--- config.mk ---
export PLATFORM = asap7
export DESIGN_NAME = mtimer_unit
export DESIGN_NICKNAME = d
export VERILOG_FILES = /design/src/rtl/mtimer_unit_pkg.sv /design/src/rtl/mtimer_unit_cnt64.sv /design/src/rtl/mtimer_unit.sv
export SDC_FILE = /design/constraint.sdc
export NUM_CORES = 1
export LEC_CHECK = 0
export BUFFER_PORTS_ARGS = -buffer_cell BUFx2_ASAP7_75t_R
export CORE_UTILIZATION = 50
export CORNER = BC
export DETAILED_ROUTE_END_ITERATION = 8
export GPL_TIMING_DRIVEN = 0
export PLACE_DENSITY = 0.72
export SLEW_MARGIN = 10
export SYNTH_ARGS = -nofsm -noshare
export SYNTH_HDL_FRONTEND = slang
export SYNTH_SLANG_ARGS = --single-unit
--- constraint.sdc ---
# times in ps, capacitances in fF
create_clock -name clk -period 303 [get_ports clk]
set_clock_uncertainty 15 [all_clocks]
set_input_delay 15.15 -clock clk [delete_from_list [all_inputs] [get_ports clk]]
set_output_delay 15.15 -clock clk [all_outputs]
set_load 2 [all_outputs]
--- src/rtl/mtimer_unit_pkg.sv ---
// Shared definitions for the machine-mode timer: register word offsets,
// CTRL bit positions and the mtimecmp reset constant.
package mtimer_unit_pkg;

  typedef enum logic [2:0] {
    OFS_MTIME_LO    = 3'd0,
    OFS_MTIME_HI    = 3'd1,
    OFS_MTIMECMP_LO = 3'd2,
    OFS_MTIMECMP_HI = 3'd3,
    OFS_CTRL        = 3'd4
  } reg_ofs_e;

  localparam int unsigned CTRL_EN        = 0;
  localparam int unsigned CTRL_CLR       = 1;
  localparam int unsigned CTRL_PRESC_LSB = 8;

  localparam logic [63:0] CMP_RST_DEFAULT = '1;

  function automatic logic [31:0] lo_word(input logic [63:0] v);
    return v[31:0];
  endfunction

  function automatic logic [31:0] hi_word(input logic [63:0] v);
    return v[63:32];
  endfunction

endpackage

--- src/rtl/mtimer_unit_cnt64.sv ---
// 64-bit mtime counter: clear, split-half bus load and increment with
// carry from the low into the high word.
module mtimer_cnt64 (
  input  logic        clk,
  input  logic        rst_n,
  input  logic        i_clr,
  input  logic        i_inc,
  input  logic        i_ld_lo,
  input  logic        i_ld_hi,
  input  logic [31:0] i_ld_data,
  output logic [63:0] o_cnt
);

  logic [63:0] r_cnt;

  // Clear beats a bus load, a bus load beats the increment; a loaded cycle
  // leaves the other half untouched (no carry into it).
  always_ff @(posedge clk or negedge rst_n) begin
    if (!rst_n) begin
      r_cnt <= '0;
    end else if (i_clr) begin
      r_cnt <= '0;
    end else if (i_ld_lo) begin
      r_cnt[31:0] <= i_ld_data;
    end else if (i_ld_hi) begin
      r_cnt[63:32] <= i_ld_data;
    end else if (i_inc) begin
      r_cnt <= r_cnt + 64'd1;
    end
  end

  assign o_cnt = r_cnt;

endmodule

--- src/rtl/mtimer_unit.sv ---
// Machine-mode timer peripheral: mtime/mtimecmp on the I/O bus, CTRL
// (EN, CLR), LO-then-HI atomic read via a HI shadow, registered timer
// interrupt request. Optional prescaler in CTRL[8 +: PRESC_W] when
// MTIMER_PRESCALER_EN is defined.
module mtimer_unit
  import mtimer_unit_pkg::*;
#(
  parameter logic [63:0] CMP_RST = CMP_RST_DEFAULT,
  parameter int unsigned PRESC_W = 8
) (
  input  logic        clk,
  input  logic        rst_n,
  input  logic        tmr_sel,
  input  logic [2:0]  tmr_adr,
  input  logic        tmr_we,
  input  logic        tmr_re,
  input  logic [31:0] tmr_wdata,
  output logic [31:0] tmr_rdata,
  input  logic        csr_mtie,
  output logic        frc_cntr_val_leq
);

  logic               w_wr;
  logic               w_rd;
  logic               w_wr_ctrl;
  logic               w_clr;
  logic               w_ld_lo;
  logic               w_ld_hi;
  logic               w_tick;
  logic [63:0]        w_mtime;
  logic [PRESC_W-1:0] w_presc_val;
  logic [31:0]        w_rd_val;

  logic               r_en;
  logic [63:0]        r_cmp;
  logic [31:0]        r_rdata;
  logic [31:0]        r_shadow;
  logic               r_leq;

  assign w_wr      = tmr_sel & tmr_we;
  assign w_rd      = tmr_sel & tmr_re;
  assign w_wr_ctrl = w_wr & (tmr_adr == OFS_CTRL);
  assign w_clr     = w_wr_ctrl & tmr_wdata[CTRL_CLR];
  assign w_ld_lo   = w_wr & (tmr_adr == OFS_MTIME_LO);
  assign w_ld_hi   = w_wr & (tmr_adr == OFS_MTIME_HI);

`ifdef MTIMER_PRESCALER_EN
  logic [PRESC_W-1:0] r_presc;
  logic [PRESC_W-1:0] r_pcnt;

  assign w_presc_val = r_presc;
  assign w_tick      = r_en & (r_pcnt == r_presc);

  // Prescaler: any CTRL write (including CLR) restarts the phase.
  always_ff @(posedge clk or negedge rst_n) begin
    if (!rst_n) begin
      r_presc <= '0;
      r_pcnt  <= '0;
    end else if (w_wr_ctrl) begin
      r_presc <= tmr_wdata[CTRL_PRESC_LSB +: PRESC_W];
      r_pcnt  <= '0;
    end else if (r_en) begin
      r_pcnt <= w_tick ? '0 : r_pcnt + PRESC_W'(1);
    end
  end
`else
  assign w_presc_val = '0;
  assign w_tick      = r_en;
`endif

  mtimer_cnt64 u_cnt (
    .clk       (clk),
    .rst_n     (rst_n),
    .i_clr     (w_clr),
    .i_inc     (w_tick),
    .i_ld_lo   (w_ld_lo),
    .i_ld_hi   (w_ld_hi),
    .i_ld_data (tmr_wdata),
    .o_cnt     (w_mtime)
  );

  // Register writes: EN and the two mtimecmp halves.
  always_ff @(posedge clk or negedge rst_n) begin
    if (!rst_n) begin
      r_en  <= 1'b0;
      r_cmp <= CMP_RST;
    end else if (w_wr) begin
      case (tmr_adr)
        OFS_MTIMECMP_LO: r_cmp[31:0]  <= tmr_wdata;
        OFS_MTIMECMP_HI: r_cmp[63:32] <= tmr_wdata;
        OFS_CTRL:        r_en         <= tmr_wdata[CTRL_EN];
        default:         ;
      endcase
    end
  end

  // Read mux from pre-write state so a same-cycle write is not visible.
  always_comb begin
    w_rd_val = '0;
    case (tmr_adr)
      OFS_MTIME_LO:    w_rd_val = lo_word(w_mtime);
      OFS_MTIME_HI:    w_rd_val = r_shadow;
      OFS_MTIMECMP_LO: w_rd_val = lo_word(r_cmp);
      OFS_MTIMECMP_HI: w_rd_val = hi_word(r_cmp);
      OFS_CTRL:        w_rd_val = 32'({w_presc_val, 6'b0, 1'b0, r_en});
      default:         w_rd_val = '0;
    endcase
  end

  // Registered read data; a LO read snapshots the live HI word.
  always_ff @(posedge clk or negedge rst_n) begin
    if (!rst_n) begin
      r_rdata  <= '0;
      r_shadow <= '0;
    end else if (w_rd) begin
      r_rdata <= w_rd_val;
      if (tmr_adr == OFS_MTIME_LO) begin
        r_shadow <= hi_word(w_mtime);
      end
    end
  end

  // Level interrupt request, independent of EN.
  always_ff @(posedge clk or negedge rst_n) begin
    if (!rst_n) begin
      r_leq <= 1'b0;
    end else begin
      r_leq <= csr_mtie & (r_cmp <= w_mtime);
    end
  end

  assign tmr_rdata        = r_rdata;
  assign frc_cntr_val_leq = r_leq;

endmodule

==> metrics.md, run 1 <==
| Metric | Value |
|---|---|
| Crit path kind | reg2reg |
| Full die area | roughly 450 um^2 |
| Worst-path clk slew | approximately 15 ps |
| TritonCTS Sinks | 194 |
| Required @ worst endpoint | roughly 340 ps |
| Detail Route M3 WL | just under 3000 um |
| First drt pass iteration count | 6 |
| Total track usage | 0.1584 |
| Worst Hold Launch | tmr_wdata[27] |
| Max Cap Violations | 0 |
| Final setup fails | 18 |
| RR Startpoint | u_cnt.o_cnt[3]$_DFFE_PN0P_ |
| Seq pwr share | 0.353 |
| Synth Flop Type | DFFASRHQNx1 |
| Placement row count | between 70 and 80 |
| Syn Area/Cell | 0.1326 um^2 |
| WL/cell | just under 3 um |
| Internal power | roughly 2.5 mW |
| Slowest CP cell | DFFASRHQNx1 |
| Hold Vio Cnt, Final | 0 |
| GP Congestion | 0.6639 |
| Logic pwr share | 0.430 |
| Inserted Diodes | 0 |
| Avg Vias per Cell | 8.194 |
| CP Cell Sequence | OR5x1 > OR5x1 > BUFx6f > OR4x2 > OR3x2 > NOR2x2 > AND5x1 > AO21x1 > AO32x1 |
| CTS tree | done |
| WP data arrival | 364 ps |
| Leak | about 120 nW |
| CP most frequent cell | OR5x1 |
| Cell area after synthesis | approximately 190 um^2 |
| Max incr delay on CP | between 40 and 50 ps |
| H-tree depth | 4 |
| Yosys reg bits | 194 |
| Residual DRC count | 0 |
| M4 routed WL | approximately 1100 um |
| Hold crit path type | in2reg |
| Top-area cell type share of the netlist area | 0.3941 |
| Number of global-route vias before repair | around 14,000 |
| Worst skew pair latency | slightly below 70 ps |
| CTS Buf Count | 17 |
| CP Capture Type | flip-flop |
| DP HPWL | between 4000 and 5000 um |
| Area delta synth->final | 21.57% |
| Pre-CTS setup slack | -60.82 ps |
| Net Sw Power | ~1.4 mW |
| Worst slew pin tran | between 150 and 200 ps |
| Ys Warns | 1 |
| Max Fclk | approximately 3000 MHz |
| Setup ws final | -24.35 ps |
| Die Height | roughly 21 um |
| Worst-path fanout max | 6 |
| Sequential share of the synthesized area | 0.3941 |
| Fin crit share | 1.080 |
| Post-synthesis async set-or-reset flop share | 1.000 |
| Routed length on M2 | between 1500 and 2000 um |
| Core Box Area | 369.6 um^2 |
| Slew Limit Fails | 0 |
| Initial drt markers | between 400 and 500 |
| Initial core utilization | 0.5050 |
| Status | finished, violations left |
| Pwr dens | around 17,000 mW/mm^2 |
| Cell taking the most area after synthesis | DFFASRHQNx1 |
| VDD IR max | between 5000 and 6000 uV |
| GR Overflow Total | 0 |
| Cells after Synth | around 1,400 |
| Final Util | 0.6139 |
| Fillers | between 2,000 and 2,500 |
| NumNets Final | approximately 1,900 |
| First-pass GRT wire length | 8660 um |
| Failing checks | setup timing |
| Netlist cell types | 41 |
| Commonest cells after routing, fill and taps aside | 345 x BUFx2, 194 x DFFASRHQNx1, 194 x TIEHIx1 |
| I/O pin count | 74 |
| Most common cell after layout, fill and taps aside | BUFx2 |
| Final WL | between 6000 and 7000 um |
| Clock power frac | 0.217 |
| Vias post-DR | about 17,000 |
| IO Port Bufs | 73 |
| Switching share of power | 0.3610 |
| Chip width | around 21 um |
| Synth top area cells | DFFASRHQNx1 39%, AO21x1 7.8%, INVx1 4.1% |
| Post-route ant nets | 0 |
| CTS max path bufs | 2 |
| Final min period | ~330 ps |
| Rel. slew slack | 0.4654 |
| Pin count of the biggest net entering global routing | 61 |
| Unrepaired setup endpoints after global routing | yes |
| Proportion of layout cells with a drive suffix above 1 | 0.3804 |
| CP Launch Point | u_cnt.o_cnt[3]$_DFFE_PN0P_ |
| Root buf cell | BUFx4 |
| Crit path launch type | flip-flop |
-- cell type report --
class                      instances  area, um^2  area share
clock buffer                      27       5.088     0.02243
sequential                       194       73.54      0.3242
multi-input combinational        936       98.23      0.4330
clock inverter                     5      0.4374    0.001928
timing repair buffer             284       21.96     0.09679
inverter                         177       7.742     0.03413
tie                              194       8.486     0.03740
buffer                            97       7.246     0.03194
tap                              142       4.141     0.01825
-- metrics by stage --
stage	hold WS, ps	instances	instance area [um^2]	total power, mW	setup TNS [ps]
after floorplan	-25.64	1600	195.1	2.632	-194.6
after global placement	20.16	1815	204.6	2.899	-8860
after CTS	0.09649	2048	226.2	3.840	-257.8
after detailed placement	9.584	1818	205.6	2.912	-1096
after global routing	0.6362	2056	226.9	3.964	-211.5
final	0.9492	2056	226.9	3.882	-229.9
-- cells in the mapped netlist, types with 2 or more instances --
library cell    n
OA21x2         59
XOR2x2         11
OR4x1          28
AO21x1        166
AND5x1         13
AOI211x1        3
OA211x2        65
DFFASRHQNx1   194
AND3x1         45
OR3x1          71
BUFx3           2
AOI221x1        2
NAND2x1        71
XNOR2x2        39
BUFx4           2
AOI22x1         5
AND2x2         84
NOR3x1          2
AO32x1         24
BUFx2          94
OR5x1           8
AOI21x1        34
AO222x2         2
OAI22x1        10
OA222x2        10
MAJx2           9
INVx1         177
OAI21x1        32
NOR2x1         54
AO22x1         31
AO221x1        17
AND4x1         13
OR2x2          22
-- flip-flops by register name (all words and copies together), names as in the netlist --
signal	count
frc_cntr_val_leq	1
u_cnt.o_cnt	64
r_shadow	32
r_en	1
r_cmp	64
tmr_rdata	32
-- layer usage --
| metal | up-vias | track usage | part of all wire |
|---|---|---|---|
| M5 | 10 | 0.03685 | 0.033 |
| M3 | 1743 | 0.3261 | 0.49 |
| M7 | - | 0 | 0 |
| M1 | 5724 | - | - |
| M6 | 0 | 0.0008237 | 0.0013 |
| M4 | 210 | 0.06669 | 0.18 |
| M2 | 9159 | 0.3459 | 0.29 |
-- worst paths after layout --
kind / cells past startpoint / to / slack (ps)
setup / recovery: 9 / u_cnt.o_cnt[47]$_DFFE_PN0P_ / -24
hold / removal: 6 / r_cmp[59]$_DFFE_PN1P_ / 0.9
setup reg to reg: 9 / u_cnt.o_cnt[47]$_DFFE_PN0P_ / -24
hold reg to reg: 1 / tmr_rdata[1]$_DFFE_PN0P_ / 23
max in group asynchronous: 7 / r_cmp[21]$_DFFE_PN1P_ / 92
min in group asynchronous: 5 / r_shadow[7]$_DFFE_PN0P_ / 3
-- cell families after synthesis --
logic type,count (synthesis),synth area share
other,1,0.0002344
DFF,194,0.3941
AOI/OAI and AO/OA,462,0.2724
and+or+nand+nor,414,0.2020
buffers and inverters,276,0.08102
xor gates and xnor gates,51,0.04391
adders and majority gates,9,0.006329
-- what timing repair did --
item / 4_1_cts / 5_1_grt
setup buffers: 18 / 10
resized for setup: 9 / 5
hold buffers: 180 / 0
pin swaps: 16 / 19
endpoints found under the setup margin: 43 / 32
hold endpoints to repair: 287 / 0
-- power groups by stage --
stage | clock, mW | sequential [mW] | combinational [mW]
after floorplan | 0 | 1.36 | 1.28
after global placement | 0 | 1.41 | 1.49
after detailed placement | 0 | 1.40 | 1.51
after CTS | 0.838 | 1.37 | 1.64
after global routing | 0.868 | 1.38 | 1.72
final | 0.843 | 1.37 | 1.67
-- worst max-delay path: cells and delay by family (launching register included) --
kind | cells | cell delay (ps)
AOI/OAI and AO/OA | 2 | 31
buffers and inverters | 1 | 18
DFF | 1 | 47
and+or+nand+nor | 6 | 197
Power figures use the tool's default switching activity.
==> run 2: changes to the inputs <==
Settings changed: BUFFER_PORTS_ARGS -buffer_cell BUFx2_ASAP7_75t_R to not set, DONT_BUFFER_PORTS set to 1, PLACE_DENSITY 0.72 to 0.7.
==> metrics.md, run 2 (same netlist as run 1, synthesis figures left out) <==
| Metric | Value |
|---|---|
| CP Cell Sequence | OR5x1 > OR5x1 > BUFx6f > OR4x2 > OR3x2 > NOR2x2 > AND5x1 > AO21x1 > AO32x1 (unchanged) |
| Final min period | 322.3 ps (was 327.4 ps) |
| Sequential Area | 73.54 um^2 (unchanged) |
| Hold Vio Cnt, Final | 0 (unchanged) |
| Multi-input gate area | 98.23 um^2 (unchanged) |
| WL/cell | 3.045 um (was 2.939 um) |
| Worst slew pin tran | 195.9 ps (was 171.1 ps) |
| Setup ws final | -19.26 ps (was -24.35 ps) |
| Rel. slew slack | 0.3879 (was 0.4654) |
| H-tree depth | 4 (unchanged) |
| Fillers | 2,044 (was 2,050) |
| Residual DRC count | 0 (unchanged) |
| CP Capture Type | flip-flop (unchanged) |
| Worst-path fanout max | 6 (unchanged) |
| Crit path launch type | flip-flop (unchanged) |
| Fin crit share | 1.064 (was 1.080) |
| Proportion of layout cells with a drive suffix above 1 | 0.3829 (was 0.3804) |
| Switching share of power | 0.3632 (was 0.3610) |
| Worst skew pair latency | 67 ps (was 68 ps) |
| Post-placement cell area | 199.3 um^2 (was 205.6 um^2) |
| Inserted Diodes | 0 (unchanged) |
| WP data arrival | 358 ps (was 364 ps) |
| Leak | 120.7 nW (was 119.8 nW) |
| Max incr delay on CP | 44 ps (was 47 ps) |
| Initial drt markers | 493 (was 474) |
| Pwr dens | 16,960 mW/mm^2 (was 17,110 mW/mm^2) |
| Full die area | 454.5 um^2 (unchanged) |
| Most common cell after layout, fill and taps aside | BUFx2 (unchanged) |
| Chip width | 21.32 um (unchanged) |
| Clock power frac | 0.211 (was 0.217) |
| CP Buf/Inv Count | 1 (unchanged) |
| Cell area after layout | 227.1 um^2 (was 226.9 um^2) |
| Failing checks | setup timing (unchanged) |
| Total track usage | 0.1650 (was 0.1584) |
| Area delta synth->final | 21.70% (was 21.57%) |
| Avg Vias per Cell | 8.238 (was 8.194) |
| Crit path max-delay family | simple AND/OR/NAND/NOR gates (unchanged) |
| GP Congestion | 0.6557 (was 0.6639) |
| Seq pwr share | 0.355 (was 0.353) |
| Core Box Area | 369.6 um^2 (unchanged) |
| IO Port Bufs | 0 (was 73) |
| Internal power | 2.453 mW (was 2.481 mW) |
| Max Cap Violations | 0 (unchanged) |
| Pre-CTS setup slack | -61.34 ps (was -60.82 ps) |
| First-pass GRT wire length | 8984 um (was 8660 um) |
| Post-route ant nets | 0 (unchanged) |
| Vias post-DR | 17,004 (was 16,846) |
| Required @ worst endpoint | 339 ps (was 340 ps) |
| Slowest CP cell | DFFASRHQNx1 (unchanged) |
| Unrepaired setup endpoints after global routing | yes (unchanged) |
| Final WL | 6284 um (was 6042 um) |
| TritonCTS Sinks | 194 (unchanged) |
| Placement row count | 71 (unchanged) |
| Root buf cell | BUFx4 (unchanged) |
| Net Sw Power | 1.399 mW (was 1.402 mW) |
| Initial core utilization | 0.5050 (unchanged) |
| Crit path kind | reg2reg (unchanged) |
| Number of global-route vias before repair | 14,737 (was 14,421) |
| First drt pass iteration count | 4 (was 6) |
| Hold crit path type | in2reg (unchanged) |
| Final setup fails | 15 (was 18) |
| CTS tree | done (unchanged) |
| Status | finished, violations left (unchanged) |
| GR Overflow Total | 0 (unchanged) |
| Die Height | 21.32 um (unchanged) |
| DP HPWL | 4297 um (was 4354 um) |
| Commonest cells after routing, fill and taps aside | 350 x BUFx2, 194 x DFFASRHQNx1, 194 x TIEHIx1 (was 345 x BUFx2, 194 x DFFASRHQNx1, 194 x TIEHIx1) |
| NumNets Final | 1,951 (was 1,942) |
| Worst-path clk slew | 14 ps (was 15 ps) |
| CTS max path bufs | 2 (unchanged) |
| VDD IR max | 5333 uV (was 5242 uV) |
| I/O pin count | 74 (unchanged) |
| Logic pwr share | 0.434 (was 0.430) |
| Pin count of the biggest net entering global routing | 104 (was 61) |
| Slew Limit Fails | 0 (unchanged) |
| CP most frequent cell | OR5x1 (unchanged) |
| Max Fclk | 3103 MHz (was 3055 MHz) |
| CTS Buf Count | 17 (unchanged) |
-- run 2: changes by cell type in the layout (fill, tap and decap cells not counted) --
| cell | previous run | this run |
|---|---|---|
| BUFx6f | 2 | 1 |
| BUFx8 | 5 | 7 |
| BUFx16f | 3 | 1 |
| BUFx3 | 30 | 34 |
| BUFx2 | 345 | 350 |
| INVx3 | 1 | 2 |
| BUFx5 | 1 | 0 |
-- run 2: through the flow --
| step | cells | hold WS [ps] | util | setup TNS, ps | total power, mW |
|---|---|---|---|---|---|
| 6_report | 2064 | 2.299 | 0.6145 | -166.0 | 3.852 |
| 5_1_grt | 2064 | 0.06845 | 0.6145 | -241.8 | 3.938 |
| 4_1_cts | 2052 | 0.03822 | 0.6111 | -266.2 | 3.806 |
| 3_5_place_dp | 1742 | -8.377 | 0.5392 | -1177 | 2.831 |
| 3_3_place_gp | 1742 | -8.131 | 0.5392 | -1194 | 2.815 |
| 2_1_floorplan | 1600 | -25.64 | - | -194.6 | 2.632 |
-- run 2: path summary, 6_finish.rpt --
path                            slack [ps]                           to  depth (start not counted)                        from
worst max-delay path                   -19  u_cnt.o_cnt[47]$_DFFE_PN0P_                          9  u_cnt.o_cnt[3]$_DFFE_PN0P_
worst min-delay path                     2        r_cmp[56]$_DFFE_PN1P_                          6               tmr_wdata[24]
worst max register to register         -19  u_cnt.o_cnt[47]$_DFFE_PN0P_                          9  u_cnt.o_cnt[3]$_DFFE_PN0P_
worst min register to register          24    tmr_rdata[21]$_DFFE_PN0P_                          1   tmr_rdata[21]$_DFFE_PN0P_
max in group asynchronous              124        r_cmp[37]$_DFFE_PN1P_                          7                       rst_n
min in group asynchronous                3        r_cmp[25]$_DFFE_PN1P_                          6                       rst_n
-- run 2: layout make-up --
| cell class | instances | area share |
|---|---|---|
| Sequential cell | 194 | 0.3238 |
| Tie cell | 194 | 0.03737 |
| Multi-Input combinational cell | 936 | 0.4325 |
| Clock buffer | 25 | 0.02106 |
| Timing Repair Buffer | 293 | 0.09868 |
| Tap cell | 142 | 0.01823 |
| Inverter | 177 | 0.03409 |
| Clock inverter | 6 | 0.002247 |
| Buffer | 97 | 0.03197 |
-- run 2: timing repair --
item / 4_1_cts / 5_1_grt
endpoints found under the setup margin: 42 / 31
cloned: 0 / 0
setup buffers: 19 / 12
hold buffers: 260 / 1
hold endpoints to repair: 388 / 31
pin swaps: 19 / 17
-- run 2: power groups by stage --
stage          Clock [mW]  Combinational [mW]  Sequential [mW]
3_5_place_dp            0                1.43             1.40
3_3_place_gp            0                1.42             1.40
2_1_floorplan           0                1.28             1.36
5_1_grt             0.840                1.72             1.38
4_1_cts             0.811                1.63             1.36
6_report            0.813                1.67             1.37
-- run 2: per-layer routing --
| layer | global-route usage | vias to the layer above | routed length (um) | share of wire |
|---|---|---|---|---|
| M3 | 0.3382 | 1811 | 3074 | 0.49 |
| M1 | - | 5740 | - | - |
| M2 | 0.3673 | 9244 | 1849 | 0.29 |
| M4 | 0.06532 | 188 | 1150 | 0.18 |
| M5 | 0.03756 | 21 | 184 | 0.029 |
| M7 | 0 | - | 0 | 0 |
| M6 | 0 | 0 | 25 | 0.0040 |
-- run 2: worst register-to-register path: cells and delay by family (launching register included) --
family / cells / stage delay, ps
simple gates: 6 / 198
compound gates: 2 / 31
flops: 1 / 44
buf+inv: 1 / 19
==> run 3: changes to the inputs <==
Settings changed: CORE_UTILIZATION 50 to 52, PLACE_DENSITY 0.7 to 0.71.
==> metrics.md, run 3 (same netlist as run 1, synthesis figures left out) <==
| Metric | Value |
|---|---|
| Status | finished, violations left (unchanged) |
| Failing checks | setup timing (unchanged) |
| Final setup fails | 17 (was 15) |
| H-tree depth | 4 (unchanged) |
| Crit path kind | reg2reg (unchanged) |
| Required @ worst endpoint | 339 ps (about the same) |
| Setup slack, reg-to-reg | -20 ps (was -19 ps) |
| Pin count of the biggest net entering global routing | 124 (was 104) |
| Hold Path Depth | 6 (unchanged) |
| Proportion of layout cells with a drive suffix above 1 | 0.3746 (was 0.3829) |
| Inserted Diodes | 0 (unchanged) |
| Fin crit share | 1.067 (was 1.064) |
| Routed length on M2 | 1777 um (was 1849 um) |
| Post-placement cell count | 1,738 (was 1,742) |
| Hold Path Sink | r_cmp[21]$_DFFE_PN1P_ (was r_cmp[56]$_DFFE_PN1P_) |
| Worst slew pin tran | 193.1 ps (was 195.9 ps) |
| Worst-path clk slew | 17 ps (was 14 ps) |
| Vias post-DR | 16,859 (was 17,004) |
| Initial drt markers | 604 (was 493) |
| DP HPWL | 4179 um (was 4297 um) |
| CP Cell Sequence | OR5x1 > OR5x1 > BUFx6f > OR4x2 > OR3x2 > NOR2x2 > AND5x1 > AO21x1 > AO32x1 (unchanged) |
| Avg Vias per Cell | 8.280 (was 8.238) |
| Crit path launch type | flip-flop (unchanged) |
| Leak | 120.3 nW (was 120.7 nW) |
| CP Launch Point | u_cnt.o_cnt[2]$_DFFE_PN0P_ (was u_cnt.o_cnt[3]$_DFFE_PN0P_) |
| M4 routed WL | 1199 um (was 1150 um) |
| Max incr delay on CP | 46 ps (was 44 ps) |
| First-pass GRT wire length | 8645 um (was 8984 um) |
| Worst Hold Launch | tmr_wdata[21] (was tmr_wdata[24]) |
| NumNets Final | 1,926 (was 1,951) |
| WP data arrival | 360 ps (was 358 ps) |
| RR Startpoint | u_cnt.o_cnt[2]$_DFFE_PN0P_ (was u_cnt.o_cnt[3]$_DFFE_PN0P_) |
| VDD IR max | 5556 uV (was 5333 uV) |
| Worst-path fanout max | 6 (unchanged) |
| Hold crit path type | in2reg (unchanged) |
| Post-route ant nets | 0 (unchanged) |
| GR Overflow Total | 0 (unchanged) |
| TritonCTS Sinks | 194 (unchanged) |
| Final WL | 6040 um (was 6284 um) |
| Slowest CP cell | DFFASRHQNx1 (unchanged) |
| Setup TNS | -186.0 ps (was -166.0 ps) |
| Post-route insts no fill | 2,036 (was 2,064) |
| IO Port Bufs | 0 (unchanged) |
| Core Box Area | 352.1 um^2 (was 369.6 um^2) |
| Cell area after layout | 225.2 um^2 (was 227.1 um^2) |
| Commonest cells after routing, fill and taps aside | 324 x BUFx2, 194 x DFFASRHQNx1, 194 x TIEHIx1 (was 350 x BUFx2, 194 x DFFASRHQNx1, 194 x TIEHIx1) |
| Final min period | 323.3 ps (was 322.3 ps) |
| Most common cell after layout, fill and taps aside | BUFx2 (unchanged) |
| Chip width | 20.94 um (was 21.32 um) |
| Residual DRC count | 0 (unchanged) |
| WL/cell | 2.967 um (was 3.045 um) |
| First drt pass iteration count | 4 (unchanged) |
| Hold Vio Cnt, Final | 0 (unchanged) |
| Post-placement cell area | 199.2 um^2 (was 199.3 um^2) |
| Placement row count | 69 (was 71) |
| GP Congestion | 0.6545 (was 0.6557) |
| CP Capture Type | flip-flop (unchanged) |
| Slew Limit Fails | 0 (unchanged) |
| CTS Buf Count | 17 (unchanged) |
| Worst skew pair latency | 67 ps (about the same) |
| Full die area | 438.6 um^2 (was 454.5 um^2) |
| Unrepaired setup endpoints after global routing | yes (unchanged) |
| Root buf cell | BUFx4 (unchanged) |
| CTS tree | done (unchanged) |
| Number of global-route vias before repair | 14,291 (was 14,737) |
| CP most frequent cell | OR5x1 (unchanged) |
| Rel. slew slack | 0.3967 (was 0.3879) |
| I/O pin count | 74 (unchanged) |
| Pwr dens | 16,910 mW/mm^2 (was 16,960 mW/mm^2) |
| CTS max path bufs | 2 (unchanged) |
| Worst reg2reg endpoint | u_cnt.o_cnt[47]$_DFFE_PN0P_ (unchanged) |
| Max Fclk | 3093 MHz (was 3103 MHz) |
| Total track usage | 0.1641 (was 0.1650) |
| Area delta synth->final | 20.68% (was 21.70%) |
| Die Height | 20.94 um (was 21.32 um) |
| Register-to-Register Path Depth | 9 (unchanged) |
| Initial core utilization | 0.5300 (was 0.5050) |
| Detail Route M3 WL | 2891 um (was 3074 um) |
| Max Cap Violations | 0 (unchanged) |
| Setup ws final | -20.34 ps (was -19.26 ps) |
[run 3: power by group]
group	leakage [nW]	total (mW)	switching [mW]	internal, mW
Combinational	93.6	1.64	0.769	0.866
Sequential	22.0	1.37	0.247	1.12
Clock	4.78	0.806	0.367	0.439
Total	120	3.81	1.38	2.43
[run 3: layer usage]
metal,share of wire,track usage,vias to the layer above
M5,0.025,0.03064,15
M7,0.00066,0,-
M3,0.48,0.3278,1917
M4,0.20,0.07033,192
M2,0.29,0.3754,9042
M6,0.0025,0.001728,2
M1,-,-,5691
[run 3: layout make-up]
class,instances,area [um^2]
timing repair buffer,268,20.76
buffer,97,7.217
fill,1975,126.9
sequential,194,73.54
multi-input combinational,936,98.17
inverter,177,7.742
clock inverter,6,0.5103
tap,138,4.024
clock buffer,26,4.753
tie,194,8.486
[run 3: worst max-delay path by stage]
stage	endpoint	depth (start not counted)
5_1_grt	u_cnt.o_cnt[47]$_DFFE_PN0P_	9
3_3_place_gp	u_cnt.o_cnt[47]$_DFFE_PN0P_	9
2_1_floorplan	u_cnt.o_cnt[47]$_DFFE_PN0P_	10
3_5_place_dp	u_cnt.o_cnt[47]$_DFFE_PN0P_	9
6_report	u_cnt.o_cnt[47]$_DFFE_PN0P_	9
4_1_cts	u_cnt.o_cnt[47]$_DFFE_PN0P_	10
[run 3: critical path: cells and delay by family, from the launching register on]
| family | cells | cell delay (ps) |
|---|---|---|
| AO/OA/AOI/OAI | 2 | 31 |
| buffers and inverters | 1 | 18 |
| flip-flops | 1 | 46 |
| AND/OR/NAND/NOR | 6 | 193 |
[run 3: repair_timing]
| action | CTS | global route |
|---|---|---|
| setup buffers | 24 | 14 |
| hold buffers | 227 | 3 |
| endpoints found under the setup margin | 42 | 34 |
| pin swaps | 27 | 24 |
| hold endpoints to repair | 388 | 21 |
| gates cloned | 0 | 0 |
[run 3: metrics by stage]
stage	worst slack [ps]	utilization	total power [mW]	hold WS, ps
after floorplan	-21.48	-	2.632	-25.64
after global placement	-57.16	0.5656	2.804	-8.472
after detailed placement	-57.22	0.5656	2.821	-8.186
after CTS	-22.15	0.6349	3.766	0.3111
after global routing	-20.03	0.6396	3.887	0.4019
final	-20.34	0.6396	3.809	0.3584
